[config.mk]
export PLATFORM = asap7
export DESIGN_NAME = me_row_feeder
export DESIGN_NICKNAME = d
export VERILOG_FILES = /design/src/rtl/me_feeder_pkg.sv /design/src/rtl/me_word_buf.sv /design/src/rtl/me_row_feeder.sv
export SDC_FILE = /design/constraint.sdc
export NUM_CORES = 1
export LEC_CHECK = 0
export BUFFER_PORTS_ARGS = -buffer_cell BUFx2_ASAP7_75t_R
export CORE_MARGIN = 0.75
export CORE_UTILIZATION = 61
export CORNER = BC
export DETAILED_ROUTE_END_ITERATION = 7
export PLACE_DENSITY = 0.92
export SLEW_MARGIN = 30
export SYNTH_ARGS = -nofsm -noshare
export SYNTH_HDL_FRONTEND = slang
export SYNTH_SLANG_ARGS = --single-unit
[constraint.sdc]
# times in ps, capacitances in fF
create_clock -name clk_i -period 1519 [get_ports clk_i]
set_input_delay 379.75 -clock clk_i [delete_from_list [all_inputs] [get_ports clk_i]]
set_output_delay 379.75 -clock clk_i [all_outputs]
set_load 1 [all_outputs]
[src/rtl/me_feeder_pkg.sv]
// Shared types and constants for the motion-estimation row feeder.
// Pixel/word geometry and the feeder FSM state encoding live here.
package me_feeder_pkg;

  localparam int PIX_W      = 8;
  localparam int WORD_W     = 32;
  localparam int LOAD_WORDS = 4;
  localparam int PAIR_W     = 16;
  localparam int ROW_W      = LOAD_WORDS * WORD_W;

  typedef enum logic [1:0] {
    IDLE,
    LOAD,
    STREAM,
    DONE
  } feeder_state_e;

  // Earlier pixel pair of a word sits in the low half (byte 0 is earliest).
  function automatic logic [PAIR_W-1:0] word_pair(input logic [WORD_W-1:0] w,
                                                  input logic hi);
    return hi ? w[WORD_W-1:PAIR_W] : w[PAIR_W-1:0];
  endfunction

endpackage

[src/rtl/me_word_buf.sv]
// Two-entry 32-bit word FIFO holding fetched stream words until their
// pixel pairs drain. Push and pop may coincide in the same cycle.
module me_word_buf
  import me_feeder_pkg::*;
(
  input  logic              clk_i,
  input  logic              rst_i,
  input  logic              push_i,
  input  logic [WORD_W-1:0] push_data_i,
  input  logic              pop_i,
  output logic [WORD_W-1:0] head_o,
  output logic [1:0]        count_o
);

  logic [WORD_W-1:0] mem_q [2];
  logic              wr_ptr_q;
  logic              rd_ptr_q;
  logic [1:0]        count_q;
  logic              do_push;
  logic              do_pop;

  assign do_push = push_i && (count_q != 2'd2);
  assign do_pop  = pop_i && (count_q != 2'd0);

  always_ff @(posedge clk_i or posedge rst_i) begin
    if (rst_i) begin
      mem_q[0] <= '0;
      mem_q[1] <= '0;
      wr_ptr_q <= 1'b0;
      rd_ptr_q <= 1'b0;
      count_q  <= 2'd0;
    end else begin
      if (do_push) begin
        mem_q[wr_ptr_q] <= push_data_i;
        wr_ptr_q        <= ~wr_ptr_q;
      end
      if (do_pop) begin
        rd_ptr_q <= ~rd_ptr_q;
      end
      case ({do_push, do_pop})
        2'b10:   count_q <= count_q + 2'd1;
        2'b01:   count_q <= count_q - 2'd1;
        default: count_q <= count_q;
      endcase
    end
  end

  assign head_o  = mem_q[rd_ptr_q];
  assign count_o = count_q;

endmodule

[src/rtl/me_row_feeder.sv]
// Reference-row feeder: 4-word initial window load, then a pixel-pair stream.
// Optional stall counter output is enabled by defining ME_FEEDER_STALL_CNT_EN.
module me_row_feeder
  import me_feeder_pkg::*;
#(
  parameter int ROW_WORDS = 8,
  parameter int ADDR_W    = 12
) (
  input  logic              clk_i,
  input  logic              rst_i,
  input  logic              start_i,
  input  logic [ADDR_W-1:0] base_addr_i,
  output logic              mem_req_o,
  output logic [ADDR_W-1:0] mem_addr_o,
  input  logic [WORD_W-1:0] mem_rdata_i,
  output logic              row_load_o,
  output logic [ROW_W-1:0]  row_data_o,
  output logic              pair_valid_o,
  output logic [PAIR_W-1:0] pair_data_o,
  input  logic              pair_ready_i,
  output logic              busy_o,
  output logic              done_o
`ifdef ME_FEEDER_STALL_CNT_EN
  ,
  output logic [15:0]       stall_cnt_o
`endif
);

  localparam int CNT_W = $clog2(ROW_WORDS + 1);
  localparam logic [CNT_W-1:0] LAST_LOAD = CNT_W'(LOAD_WORDS - 1);
  localparam logic [CNT_W-1:0] LOAD_CNT  = CNT_W'(LOAD_WORDS);
  localparam logic [CNT_W-1:0] ROW_CNT   = CNT_W'(ROW_WORDS);

  feeder_state_e     state_q, state_d;
  logic [ADDR_W-1:0] addr_q, addr_d;
  logic [CNT_W-1:0]  rd_cnt_q, rd_cnt_d;
  logic              ld_pend_q;
  logic              st_pend_q;
  logic [1:0]        ld_rx_q;
  logic              half_q;
  logic              row_load_q;
  logic [ROW_W-1:0]  row_q;

  logic              ld_req;
  logic              st_req;
  logic              start_acc;
  logic              pair_fire;
  logic              last_fire;
  logic [WORD_W-1:0] buf_head;
  logic [1:0]        buf_cnt;

  me_word_buf u_word_buf (
    .clk_i       (clk_i),
    .rst_i       (rst_i),
    .push_i      (st_pend_q),
    .push_data_i (mem_rdata_i),
    .pop_i       (pair_fire && half_q),
    .head_o      (buf_head),
    .count_o     (buf_cnt)
  );

  assign pair_valid_o = (buf_cnt != 2'd0);
  assign pair_fire    = pair_valid_o && pair_ready_i;
  assign last_fire    = pair_fire && half_q && (buf_cnt == 2'd1) &&
                        !st_pend_q && (rd_cnt_q == ROW_CNT);

  // Stream reads are throttled so fetched-plus-in-flight words never exceed two.
  always_comb begin
    state_d   = state_q;
    addr_d    = addr_q;
    rd_cnt_d  = rd_cnt_q;
    ld_req    = 1'b0;
    st_req    = 1'b0;
    start_acc = 1'b0;
    case (state_q)
      IDLE, DONE: begin
        if (state_q == DONE) begin
          state_d = IDLE;
        end
        if (start_i) begin
          start_acc = 1'b1;
          state_d   = LOAD;
          addr_d    = base_addr_i;
          rd_cnt_d  = '0;
        end
      end
      LOAD: begin
        ld_req = (rd_cnt_q < LOAD_CNT);
        if (ld_req && (rd_cnt_q == LAST_LOAD) && (ROW_WORDS > LOAD_WORDS)) begin
          state_d = STREAM;
        end else if (row_load_q) begin
          state_d = DONE;
        end
      end
      STREAM: begin
        st_req = (rd_cnt_q != ROW_CNT) &&
                 (({1'b0, buf_cnt} + {2'b00, st_pend_q}) < 3'd2);
        if (last_fire) begin
          state_d = DONE;
        end
      end
      default: state_d = IDLE;
    endcase
    if (ld_req || st_req) begin
      addr_d   = addr_q + 1'b1;
      rd_cnt_d = rd_cnt_q + 1'b1;
    end
  end

  always_ff @(posedge clk_i or posedge rst_i) begin
    if (rst_i) begin
      state_q    <= IDLE;
      addr_q     <= '0;
      rd_cnt_q   <= '0;
      ld_pend_q  <= 1'b0;
      st_pend_q  <= 1'b0;
      ld_rx_q    <= 2'd0;
      half_q     <= 1'b0;
      row_load_q <= 1'b0;
      row_q      <= '0;
    end else begin
      state_q    <= state_d;
      addr_q     <= addr_d;
      rd_cnt_q   <= rd_cnt_d;
      ld_pend_q  <= ld_req;
      st_pend_q  <= st_req;
      row_load_q <= 1'b0;
      if (start_acc) begin
        ld_rx_q <= 2'd0;
      end else if (ld_pend_q) begin
        // Shifting in from the top leaves word 0 in the low bits after 4 words.
        row_q   <= {mem_rdata_i, row_q[ROW_W-1:WORD_W]};
        ld_rx_q <= ld_rx_q + 2'd1;
        if (ld_rx_q == 2'd3) begin
          row_load_q <= 1'b1;
        end
      end
      if (pair_fire) begin
        half_q <= ~half_q;
      end
    end
  end

`ifdef ME_FEEDER_STALL_CNT_EN
  logic [15:0] stall_cnt_q;

  always_ff @(posedge clk_i or posedge rst_i) begin
    if (rst_i) begin
      stall_cnt_q <= 16'd0;
    end else if (start_acc) begin
      stall_cnt_q <= 16'd0;
    end else if (pair_valid_o && !pair_ready_i && (stall_cnt_q != 16'hFFFF)) begin
      stall_cnt_q <= stall_cnt_q + 16'd1;
    end
  end

  assign stall_cnt_o = stall_cnt_q;
`endif

  assign mem_req_o   = ld_req || st_req;
  assign mem_addr_o  = addr_q;
  assign row_load_o  = row_load_q;
  assign row_data_o  = row_q;
  assign pair_data_o = pair_valid_o ? word_pair(buf_head, half_q) : '0;
  assign busy_o      = (state_q == LOAD) || (state_q == STREAM);
  assign done_o      = (state_q == DONE);

endmodule

* After elaboration in Yosys (flattened, before gate mapping)
Index checks and enable logic that the tools add are counted.
Word-level totals: register bits after elaboration 220, input port bits 48, word-level logic and storage cells 98
Cells by class: add/sub/neg operators 6, magnitude comparators 5, equal/unequal tests 14, multiplexer cells 30, bitwise gates (word level) 6, reduce and logical (&&, ||, !) cells 23
Operators with widths (count):
- $mux 32 | 4
- $bwmux 64 | 1
- $mux 12 | 3
- $demux 32 s1 | 1
- $mux 16 | 2
- $mux 2 | 7
- $add 12x1->12 const B | 1
- $mux 4 | 3
- $logic_and 1x1->1 | 10
- $reduce_bool 2->1 | 5
- $eq 2x2->1 const B | 4
- $mux 1 | 7
- $eq 2x1->1 const B | 3
- $ne 3x3->1 const B | 2
- $pmux 2 s3 | 1
- $add 2x1->2 const B | 2
- $add 4x1->4 const B | 1
- $eq 4x2->1 const B | 1
- $eq 4x4->1 const B | 1
- $ge 2x2->1 const B | 2
- $lt 4x3->1 const B | 1
- $ne 2x2->1 const B | 2
- $ne 4x4->1 const B | 1
- $not 1->1 | 4
- 12 further kinds | 15

* Longest topological paths before layout
Gate-level depths: netlist of run 1.
depth in word-level cells 8, gate-level depth with buffers 7, mapped depth without buffers 5

* By module
From an unflattened synthesis of run 1, not the netlist that was laid out.
Unflattened totals: cells, all modules 1081, area, all modules 156.910 um2
By module, submodules not included:
- me_row_feeder | times used 1, cells an instance 745, area an instance 106.347 um2
- me_word_buf | times used 1, cells an instance 336, area an instance 50.563 um2

* Worst setup path after synthesis of run 1
OpenSTA, ideal clock, no wires.
path type register to output, start register half_q, end output pair_data_o[3], data arrival time 145.1 ps, required time 1139.2 ps, slack 994.1 ps, cell stages (with the launch flop) 6, buffers on the path 2, cell sequence DFFASRHQNx1 BUFx2 BUFx2 NAND2x1 OA211x2 OA21x2
On the way: cells in the longest elaborated chain, start to end 2
Ends and longest elaborated chain:
- start: declaration | RTL line me_row_feeder.sv:40 | logic half_q;
- start signal: assignment | RTL line me_row_feeder.sv:139 | half_q <= ~half_q;
- $mux 16 | RTL line me_feeder_pkg.sv:21 | return hi ? w[WORD_W-1:PAIR_W] : w[PAIR_W-1:0];
- $mux 16 | RTL line me_row_feeder.sv:164 | assign pair_data_o = pair_valid_o ? word_pair(buf_head, half_q) : '0;
- end: declaration | RTL line me_row_feeder.sv:19 | output logic [PAIR_W-1:0] pair_data_o,
No other way between the ends.

* Worst setup path after layout of run 1
start register u_word_buf.rd_ptr_q, end output pair_data_o[3]
On the way: cells in the longest elaborated chain, start to end 6
Ends and longest elaborated chain:
- start: declaration | RTL line me_word_buf.sv:17 | logic rd_ptr_q;
- start signal: assignment | RTL line me_word_buf.sv:38 | rd_ptr_q <= ~rd_ptr_q;
- $not 1->2 (not written as such) | RTL line me_word_buf.sv:48 | assign head_o = mem_q[rd_ptr_q];
- $mux 32 (not written as such) (3 in series) | RTL line me_word_buf.sv:48
- $mux 16 | RTL line me_feeder_pkg.sv:21
- $mux 16 | RTL line me_row_feeder.sv:164
No other way between the ends. The select of a mux whose other input is x is not followed.

==> flow_summary.ini, run 1 <==
[floorplan]
die_w_um = 17.3
pin_count = 209
core_um2 = 246
initial_core_util = 0.615
num_rows = 58
die_height_um = 17.3
floorplan.die_area_um2 = 298

[cells_and_area]
filler_cell_count = 1144
design.final.nets = 1493
flow.area_growth_from_synthesis_pct = 20.8
multiInputGateArea_um2 = 55.2
final_layout_size_suffix_gt1_frac = 0.383
num_antenna_cells = 0
layout.area.seq_um2 = 83.4

[setup_path]
crit_family = flip-flops
cp-end-kind = primary output
crit_path_cell_trace = INVx1 -> OA211x2 -> OA21x2 -> BUFx2
crit_path_max_fanout = 18
regToRegSetupSlack_ps = 1171
r2r_end = row_data_o[25]$_DFFE_PP0P_
critical_path_arrival_ps = 288
worstRegToRegCells = 5
required_ps = 1139
worst_path_largest_cell_delay_ps = 79
worstReg2RegStart = state_q[1]$_DFFE_PP0P_
crit_type = flop to primary output
worst_setup_path_start_kind = flop
critPathBufInv = 2
worst_path_max_delay_cell = DFFASRHQNx1_ASAP7_75t_R

[yosys]
yosysSeqAreaShare = 0.551
synth.ff_latch_count = 220
syn-instance-count = 1039
ys_warn_count = 1
synthDistinctLibCells = 30
syn_avg_cell_area_um2 = 0.146
synth.cell_area_um2 = 151

[power_and_ir_drop]
power.leakage_nw = 91.4
pwr-share-seq = 0.372
ir_worst_vdd_uv = 2330
share_clk_of_total_power = 0.134
cell_internal_pwr_w = 0.000806
power.combinational.fraction = 0.493
netsw_w = 0.000434
power_density_nw_per_um2 = 6780
switching_share = 0.350

[sta]
period_utilization_post_route = 0.440
final-max-slew-violation-count = 0
max_clock_freq_ghz = 1.50
worst_tran_pin_value_ps = 257
timing.clock.skew_ps = 5.52
timing.final.crit_period_ps = 668
post_route_setup_tns_ps = 0
setup_viol_count_final = 0
rsz0062_at_grt = no
hold_violations = 0
slew-limit-headroom = 0.198
worst_slack_ps = 851

[hold_path]
hold_path_class = flop to flop
hold-path-endpoint = row_data_o[77]$_DFFE_PP0P_
worst_hold_path.num_cells = 2
hold_path_startpoint = row_data_o[109]$_DFFE_PP0P_

[clock_tree]
clockBufferDepth = 3
clk_latency_ps = 71
cts_tree = built
cts.hold.buffers_added = 0
post_cts.resized_instances = 0
clock_tree.htree_level_count = 1
tritoncts.num_buffers = 25
clock_tree.root_cell = BUFx4_ASAP7_75t_R
cts_post_setup_buffers_inserted = 0
cts.sinks = 220
clk_transition_reported_paths_ps = 12

[global_routing]
grt_pass1_wl_um = 4790
grt.total_usage = 0.120
grt_max_degree = 126
via_count_of_the_first_global_routing_pass = 9775
grt_overflow_total = 0

[detailed_routing]
vias = 10566
dr.max_layer_used = M5
drc = 0
wirelength_um = 3030
detail_route.wl_per_cell_um = 1.92
routed-wl-m4_um = 407
detail_route.first_pass.iterations = 4
wirelength_m2_um = 977
detailroute.wirelength.m3_um = 1520
detail-route-antenna-nets = 0
via_per_inst = 6.70
drt-initial-drc-count = 235

[place]
pre_cts_slack_ps = 918
port_buffers = 208
hpwlAfterDp_um = 2140
final_gp_congestion = 0.599

[run_status]
result_of_the_run = complete, no violations

[flow_run]
max-cap-violations = 0
==> logic make-up (layout without fill, tap and decap cells) <==
kind of cell / Yosys count / in the layout / synth area share
DFF: 220 / 220 / 0.551
xor gates and xnor gates: 6 / 6 / 0.00635
and+or+nand+nor: 269 / 269 / 0.157
other: 1 / 220 / 0.000289
buffers and inverters: 251 / 454 / 0.0842
AOI/OAI and AO/OA: 292 / 292 / 0.201
==> state kept, by name (all words and copies together) (netlist names) <==
register / count
row_data_o: 128
u_word_buf.mem_q: 64
mem_addr_o: 12
rd_cnt_q: 4
ld_rx_q: 2
state_q: 2
u_word_buf.count_o: 2
half_q: 1
ld_pend_q: 1
row_load_o: 1
st_pend_q: 1
u_word_buf.rd_ptr_q: 1
u_word_buf.wr_ptr_q: 1
==> power groups by stage <==
stage	Sequential (W)	Clock, W	Combinational (W)
finish	0.000462	0.000167	0.000612
global route	0.000467	0.000174	0.000638
CTS	0.000461	0.000167	0.000604
detailed placement	0.000465	0	0.000602
global placement	0.000464	0	0.000592
floorplan	0.000459	0	0.000482
==> Yosys cell counts <==
master	n	area, um^2
DFFASRHQNx1_ASAP7_75t_R	220	83.4
OA21x2_ASAP7_75t_R	211	21.5
NAND2x1_ASAP7_75t_R	196	17.1
INVx1_ASAP7_75t_R	194	8.49
BUFx2_ASAP7_75t_R	49	3.57
OR2x2_ASAP7_75t_R	38	3.32
OA211x2_ASAP7_75t_R	32	3.73
AO21x1_ASAP7_75t_R	29	2.54
AO32x1_ASAP7_75t_R	11	1.28
BUFx3_ASAP7_75t_R	8	0.700
AND2x2_ASAP7_75t_R	7	0.612
AND3x1_ASAP7_75t_R	7	0.612
NOR2x1_ASAP7_75t_R	7	0.612
XNOR2x2_ASAP7_75t_R	5	0.802
AND4x1_ASAP7_75t_R	4	0.408
OR3x1_ASAP7_75t_R	4	0.350
AO221x1_ASAP7_75t_R	2	0.292
AOI21x1_ASAP7_75t_R	2	0.233
OR5x1_ASAP7_75t_R	2	0.233
AND5x1_ASAP7_75t_R	1	0.117
AO22x1_ASAP7_75t_R	1	0.131
AOI211x1_ASAP7_75t_R	1	0.175
AOI221x1_ASAP7_75t_R	1	0.204
NOR3x1_ASAP7_75t_R	1	0.160
OA31x2_ASAP7_75t_R	1	0.219
OAI21x1_ASAP7_75t_R	1	0.117
OR3x2_ASAP7_75t_R	1	0.102
OR3x4_ASAP7_75t_R	1	0.131
TIEHIx1_ASAP7_75t_R	1	0.0437
XOR2x2_ASAP7_75t_R	1	0.160
==> per-stage QoR <==
| step | total power (W) | hold slack (ps) | cells | instance area [um^2] | util |
|---|---|---|---|---|---|
| finish | 0.00124 | 47.8 | 1577 | 183 | 0.743 |
| global route | 0.00128 | 49.4 | 1577 | 183 | 0.743 |
| CTS | 0.00123 | 48.4 | 1573 | 182 | 0.738 |
| detailed placement | 0.00107 | 47.5 | 1530 | 176 | 0.714 |
| global placement | 0.00106 | 47.0 | 1530 | 176 | 0.714 |
| floorplan | 0.000941 | 45.0 | 1258 | 161 | - |
==> final cells by class <==
class,count,area share
tie cells,220,0.0526
inverters,194,0.0465
clock buffers,43,0.0321
multi-input cells,567,0.302
well taps,116,0.0185
repair buffers,217,0.0923
flip-flops and latches,220,0.456
==> worst max path at each step <==
stage	startpoint	to	slack, ps	cells after the start
floorplan	rst_i	half_q$_DFFE_PP0P_	722	1
detailed placement	start_i	row_data_o[25]$_DFFE_PP0P_	918	5
global placement	start_i	row_data_o[118]$_DFFE_PP0P_	921	5
finish	u_word_buf.rd_ptr_q$_DFFE_PP0P_	pair_data_o[3]	851	4
global route	u_word_buf.rd_ptr_q$_DFFE_PP0P_	pair_data_o[3]	842	4
CTS	u_word_buf.rd_ptr_q$_DFFE_PP0P_	pair_data_o[3]	854	4
==> placed cells by master, fill, tap and decap left out, drive strengths merged <==
master       n
OA211       32
AO221        2
BUF        260
OR2         38
XNOR2        5
AO32        11
AND5         1
AO21        29
NAND2      196
OA21       211
AND2         7
DFFASRHQN  220
OA31         1
AND3         7
AOI221       1
AND4         4
AOI21        2
AOI211       1
INV        194
NOR3         1
XOR2         1
AO22         1
OR5          2
NOR2         7
OAI21        1
OR3          6
TIEHI      220
==> layer usage <==
metal	GRT usage	vias to the layer above
M5	0.0294	0
M3	0.246	831
M4	0.0243	169
M6	0	0
M2	0.294	5709
M1	-	3857
M7	0	-
==> worst reg2reg max path, stage by stage (launching register included) <==
cell and delay [ps]:
DFFASRHQNx1_ASAP7_75t_R 54, XNOR2x2_ASAP7_75t_R 38, AO21x2_ASAP7_75t_R 52, BUFx6f_ASAP7_75t_R 57, NAND2x1_ASAP7_75t_R 109, OA21x2_ASAP7_75t_R 21
No activity file was read; power rests on OpenSTA's default activity.
==> inputs of run 2 (changes only) <==
Settings changed: CORE_UTILIZATION 61 to 51, PLACE_DENSITY 0.92 to 0.83.
Clock period 1519 ps to 545 ps, I/O delays scaled along.
==> run 2 against run 1 <==
Critical path depth did not move; sequential power rose to 2.8 times the previous value; register-to-register slack got worse by 900 ps; die area increased by 18%; cell count up 0.70%; combinational power grew to 2.8 times the previous value; sequential share of layout area is 0.23 points lower; clock skew increased by 0.25 ps; largest power group unchanged; core utilization fell by 11 points; wire length grew 3.1%; worst hold slack gained 0.42 ps; via count decreased by 1.3%.
==> flow_summary.ini, run 2 (synthesis gave the netlist of run 1 again) <==
[global_routing]
grt_pass1_wl_um = 4850
use_m2 = 0.259
grt.total_usage = 0.107
grt_overflow_total = 0
top_usage_layer = M2
gr-usage-m3 = 0.210
grt.m4_usage = 0.0286
via_count_of_the_first_global_routing_pass = 9379
grt_max_degree = 106

[cells_and_area]
filler_cell_count = 1529
multiInputGateArea_um2 = 55.2
layout.area.seq_um2 = 83.4
largest_reg_flops = 128
final-instance-count-excl-fill = 1588
post-route-cell-area_um2 = 184
final_cell_mix = 220 x DFFASRHQNx1_ASAP7_75t_R, 220 x TIEHIx1_ASAP7_75t_R, 218 x BUFx2_ASAP7_75t_R
flow.area_growth_from_synthesis_pct = 21.4
design.final.nets = 1495
final_layout_size_suffix_gt1_frac = 0.383
num_antenna_cells = 0

[sta]
slew-limit-headroom = 0.332
period_utilization_post_route = 0.773
final-max-slew-violation-count = 0
timing.clock.skew_ps = 5.77
hold_violations = 0
setup_viol_count_final = 0
post_route_setup_tns_ps = 0
timing.final.crit_period_ps = 421
worst_slack_ps = 124
hold_slack_final_ps = 48.2
max_clock_freq_ghz = 2.38
worst_tran_pin_value_ps = 214
rsz0062_at_grt = no

[detailed_routing]
wirelength_um = 3120
detail-route-antenna-nets = 0
detail_route.wl_per_cell_um = 1.97
via_per_inst = 6.57
vias = 10428
drt-initial-drc-count = 342
detail_route.first_pass.iterations = 4
drc = 0

[hold_path]
hold_path_class = flop to flop

[clock_tree]
cts_post_setup_buffers_inserted = 0
cts.hold.buffers_added = 0
clk_transition_reported_paths_ps = 12
clockBufferDepth = 3
tritoncts.num_buffers = 25
cts.sinks = 220
cts_tree = built
clock_tree.htree_level_count = 1
clk_latency_ps = 73
post_cts.resized_instances = 0
clock_tree.root_cell = BUFx4_ASAP7_75t_R

[place]
final_gp_congestion = 0.588
port_buffers = 208
placed_cells_incl_taps = 1542
hpwlAfterDp_um = 2260
pre_cts_slack_ps = 201
place_area_um2 = 177

[setup_path]
worst_path_max_delay_cell = DFFASRHQNx1_ASAP7_75t_R
crit_start = u_word_buf.rd_ptr_q$_DFFE_PP0P_
critPathBufInv = 2
worstRegToRegCells = 5
crit_family = flip-flops
r2r_end = row_data_o[51]$_DFFE_PP0P_
required_ps = 409
timing.critical_path.to = pair_data_o[3]
cp-end-kind = primary output
worst_setup_path_start_kind = flop
cp_num_cells = 4
regToRegSetupSlack_ps = 269
critical_path_arrival_ps = 285
crit_type = flop to primary output
worst_path_largest_cell_delay_ps = 78
worstReg2RegStart = state_q[1]$_DFFE_PP0P_
crit_path_cell_trace = INVx1 -> OA211x2 -> OA21x2 -> BUFx2
crit_path_max_fanout = 18

[power_and_ir_drop]
switching_share = 0.349
ir_worst_vdd_uv = 5050
share_clk_of_total_power = 0.138
power_density_nw_per_um2 = 18800
power.combinational.fraction = 0.491
netsw_w = 0.00120
pwr-share-seq = 0.370
power.leakage_nw = 91.6
cell_internal_pwr_w = 0.00225

[floorplan]
initial_core_util = 0.518
pin_count = 209
num_rows = 63
die_height_um = 18.7
floorplan.die_area_um2 = 351
core_um2 = 292
die_w_um = 18.7

[run_status]
result_of_the_run = complete, no violations

[flow_run]
max-cap-violations = 0
run 2: cell count changes in the layout (fill, tap and decap cells not counted):
cell | before | now
INVx4_ASAP7_75t_R | 0 | 1
BUFx3_ASAP7_75t_R | 4 | 2
INVx6_ASAP7_75t_R | 0 | 1
INVx3_ASAP7_75t_R | 1 | 0
BUFx6f_ASAP7_75t_R | 1 | 5
BUFx16f_ASAP7_75t_R | 3 | 4
BUFx2_ASAP7_75t_R | 222 | 218
BUFx12f_ASAP7_75t_R | 1 | 0
BUFx8_ASAP7_75t_R | 26 | 28
run 2: worst min-delay path by stage:
stage	from	cells past startpoint	slack [ps]	end
finish	row_data_o[60]$_DFFE_PP0P_	2	48	row_data_o[60]$_DFFE_PP0P_
global route	row_data_o[110]$_DFFE_PP0P_	2	49	row_data_o[78]$_DFFE_PP0P_
CTS	mem_addr_o[1]$_DFFE_PP0P_	1	48	mem_addr_o[1]$_DFFE_PP0P_
detailed placement	mem_addr_o[1]$_DFFE_PP0P_	1	48	mem_addr_o[1]$_DFFE_PP0P_
global placement	mem_addr_o[1]$_DFFE_PP0P_	1	47	mem_addr_o[1]$_DFFE_PP0P_
floorplan	mem_addr_o[1]$_DFFE_PP0P_	1	45	mem_addr_o[1]$_DFFE_PP0P_
run 2: area by class of cell:
type                    instances  share of cell area
well taps                     126              0.0200
flip-flops and latches        220               0.454
tie cells                     220              0.0523
multi-input cells             567               0.300
clock inverters                 1            0.000634
repair buffers                219              0.0944
inverters                     194              0.0464
clock buffers                  41              0.0323
run 2: power groups by stage:
| stage | Sequential, W | Clock, W | Combinational (W) |
|---|---|---|---|
| after floorplan | 0.00127 | 0 | 0.00134 |
| after global placement | 0.00129 | 0 | 0.00166 |
| after detailed placement | 0.00129 | 0 | 0.00168 |
| after CTS | 0.00128 | 0.000481 | 0.00169 |
| after global routing | 0.00130 | 0.000499 | 0.00178 |
| final | 0.00128 | 0.000477 | 0.00170 |
run 2: worst min-delay path, stage by stage, from the launching register on:
cell                     delay, ps
DFFASRHQNx1_ASAP7_75t_R         42
NAND2x1_ASAP7_75t_R              7
OA21x2_ASAP7_75t_R              11
run 2: metal layers:
metal / vias up / routed length, um
M2: 5688 / 1090
M4: 161 / 398
M5: 4 / 156
M6: 0 / 2
M1: 3860 / -
M7: - / 0
M3: 715 / 1470
run 2: stage by stage:
step	utilization	total power [W]
global route	0.629	0.00358
finish	0.629	0.00345
CTS	0.625	0.00345
global placement	0.604	0.00295
floorplan	-	0.00261
detailed placement	0.604	0.00297
==> inputs of run 3 (changes only) <==
Settings changed: ABC_AREA set to 1, CORE_UTILIZATION 51 to 57, PLACE_DENSITY 0.83 to 0.87.
Clock period 545 ps to 440 ps, I/O delays scaled along.
==> run 3 against run 2 <==
Register-to-register slack got worse by 140 ps; clock power increased by 45%; total power grew 21%; non-clock buffer count grew 9; design area rose by 0.90%; area after synthesis grew 1.1%; sequential power grew 15%; clock-buffer cell count unchanged; core utilization rose by 7.0 points; via count about the same; global-route usage up 0.72 points; combinational power rose by 19%; largest cell class unchanged; largest power group unchanged.
==> flow_summary.ini, run 3 <==
[run_status]
result_of_the_run = complete, no violations

[detailed_routing]
drc = 0
detail_route.first_pass.iterations = 4
vias = 10432
drt-initial-drc-count = 324
via_per_inst = 6.52
wirelength_um = 3050
detail-route-antenna-nets = 0
detail_route.wl_per_cell_um = 1.91

[cells_and_area]
filler_cell_count = 1291
design.final.nets = 1510
final_layout_size_suffix_gt1_frac = 0.205
mostFrequentLayoutCell = AO21x1_ASAP7_75t_R
largest_reg_flops = 128
final-instance-count-excl-fill = 1599
flow.area_growth_from_synthesis_pct = 21.1
num_antenna_cells = 0
final_cell_mix = 260 x AO21x1_ASAP7_75t_R, 220 x DFFASRHQNx1_ASAP7_75t_R, 220 x TIEHIx1_ASAP7_75t_R

[floorplan]
die_w_um = 17.9
core_um2 = 265
initial_core_util = 0.578
floorplan.die_area_um2 = 320
num_rows = 60
die_height_um = 17.9
pin_count = 209

[power_and_ir_drop]
pwr-share-seq = 0.352
cell_internal_pwr_w = 0.00259
ir_worst_vdd_uv = 10500
power.combinational.fraction = 0.484
switching_share = 0.382
power.leakage_nw = 80.8
netsw_w = 0.00160
power_density_nw_per_um2 = 22600
share_clk_of_total_power = 0.165

[yosys]
synth_adder_area_share = 0
synth-main-ff-cell = DFFASRHQNx1_ASAP7_75t_R
syn_avg_cell_area_um2 = 0.147
yosysSeqAreaShare = 0.545
synth.area.top_cells = DFFASRHQNx1_ASAP7_75t_R 54%, AO21x1_ASAP7_75t_R 15%, NOR2x1_ASAP7_75t_R 12%
synth_compound_area_frac = 0.193
syn-instance-count = 1044
synth.cell_area_um2 = 153
yosysMostFrequentCell = AO21x1_ASAP7_75t_R
ys_warn_count = 1
synth.ff_latch_count = 220
synthSimpleGateAreaFrac = 0.161
synth_largest_area_cell = DFFASRHQNx1_ASAP7_75t_R
dominant_combinational_cell_family_by_area_after_synthesis = compound AO/OA/AOI/OAI gates
synthDistinctLibCells = 28
netlist.area_leader.share = 0.545
post_synth_xor_area_fraction = 0.0126
synth_common_cells = 260 x AO21x1_ASAP7_75t_R, 220 x DFFASRHQNx1_ASAP7_75t_R, 214 x NOR2x1_ASAP7_75t_R
synth_async_sr_flop_share = 1.00

[clock_tree]
tritoncts.num_buffers = 25
post_cts.resized_instances = 0
clk_latency_ps = 72
clock_tree.htree_level_count = 1
cts.sinks = 220
clock_tree.root_cell = BUFx4_ASAP7_75t_R
cts.hold.buffers_added = 0
clockBufferDepth = 3
cts_post_setup_buffers_inserted = 0
cts_tree = built
clk_transition_reported_paths_ps = 13

[setup_path]
r2r_end = row_data_o[96]$_DFFE_PP0P_
crit_family = buffers and inverters
crit_path_max_fanout = 16
cp-end-kind = primary output
crit_type = flop to primary output
worstRegToRegCells = 8
crit_path_cell_trace = NAND2x1 -> INVx1 -> AOI21x1 -> BUFx2
crit_start = u_word_buf.count_o[1]$_DFFE_PP0P_
worst_path_largest_cell_delay_ps = 62
critPathBufInv = 2
worstReg2RegStart = state_q[1]$_DFFE_PP0P_
worst_setup_path_start_kind = flop
critical_path_arrival_ps = 283
cp_num_cells = 4
regToRegSetupSlack_ps = 131
worst_path_max_delay_cell = DFFASRHQNx1_ASAP7_75t_R
required_ps = 330

[sta]
worst_slack_ps = 46.5
final-max-slew-violation-count = 0
timing.clock.skew_ps = 5.36
worst_tran_pin_value_ps = 185
period_utilization_post_route = 0.894
hold_violations = 0
post_route_setup_tns_ps = 0
slew-limit-headroom = 0.420
timing.final.crit_period_ps = 393
hold_slack_final_ps = 40.9
max_clock_freq_ghz = 2.54
rsz0062_at_grt = no
setup_viol_count_final = 0

[place]
port_buffers = 208
hpwlAfterDp_um = 2210
placed_cells_incl_taps = 1551
pre_cts_slack_ps = 107
final_gp_congestion = 0.593

[global_routing]
grt_pass1_wl_um = 4880
via_count_of_the_first_global_routing_pass = 9821
grt_overflow_total = 0
grt.m4_usage = 0.0354
gr-usage-m3 = 0.230
grt_max_degree = 79
grt.total_usage = 0.114
use_m2 = 0.275
top_usage_layer = M2

[hold_path]
hold-path-endpoint = rd_cnt_q[3]$_DFFE_PP0P_
hold_path_startpoint = rd_cnt_q[3]$_DFFE_PP0P_
worst_hold_path.num_cells = 1
hold_path_class = flop to flop

[flow_run]
max-cap-violations = 0
-- run 3: cell count changes after synthesis, moves of 18 or more --
cell and delta:
AOI21x1_ASAP7_75t_R +28, OAI21x1_ASAP7_75t_R +18, INVx1_ASAP7_75t_R -32, OA211x2_ASAP7_75t_R -31, NAND2x1_ASAP7_75t_R -159, OR2x2_ASAP7_75t_R -37
NOR2x1_ASAP7_75t_R +207, OA21x2_ASAP7_75t_R -209, AO21x1_ASAP7_75t_R +231
-- run 3: worst max-delay path by stage --
stage / end / slack, ps
2_1_floorplan: half_q$_DFFE_PP0P_ / 126
3_3_place_gp: row_data_o[97]$_DFFE_PP0P_ / 110
3_5_place_dp: row_data_o[96]$_DFFE_PP0P_ / 107
4_1_cts: pair_data_o[6] / 48
5_1_grt: pair_data_o[6] / 36
6_report: pair_data_o[6] / 47
-- run 3: power groups by stage --
stage | sequential, W | combinational, W | clock [W]
2_1_floorplan | 0.00145 | 0.00164 | 0
3_3_place_gp | 0.00148 | 0.00198 | 0
3_5_place_dp | 0.00148 | 0.00201 | 0
4_1_cts | 0.00147 | 0.00202 | 0.000694
5_1_grt | 0.00149 | 0.00213 | 0.000717
6_report | 0.00147 | 0.00203 | 0.000691
-- run 3: through the flow --
step,cell area [um^2],power [W],util
floorplan,163,0.00309,-
finish,186,0.00419,0.700
global placement,177,0.00346,0.667
CTS,184,0.00418,0.695
detailed placement,177,0.00349,0.667
global route,186,0.00434,0.700
-- run 3: cell families (layout without fill, tap and decap cells) --
group / Yosys count / count (layout)
AO/OA/AOI/OAI: 317 / 317
XOR/XNOR: 12 / 12
buffers and inverters: 220 / 436
flip-flops: 220 / 220
other: 1 / 220
AND/OR/NAND/NOR: 274 / 274
-- run 3: routing by layer --
layer  wire length [um]  part of all wire  vias to the layer above
M3                 1470              0.48                      849
M7                    2           0.00066                        -
M1                    -                 -                     3876
M6                    0                 0                        2
M5                  113             0.037                        2
M2                 1010              0.33                     5547
M4                  459              0.15                      156
-- run 3: final cells by class --
type	instances	area [um^2]	area share
Tap cell	120	3.50	0.0189
Clock inverter	3	0.219	0.00118
Tie cell	220	9.62	0.0519
Timing Repair Buffer	228	18.3	0.0987
Sequential cell	220	83.4	0.450
Multi-Input combinational cell	603	56.1	0.302
Clock buffer	41	7.10	0.0383
Inverter	164	7.25	0.0391
-- run 3: worst register-to-register path, delay by kind of cell (launching register included) --
family | cells | stage delay [ps]
flip-flops | 1 | 60
buffers and inverters | 2 | 74
AO/OA/AOI/OAI | 1 | 13
AND/OR/NAND/NOR | 5 | 146
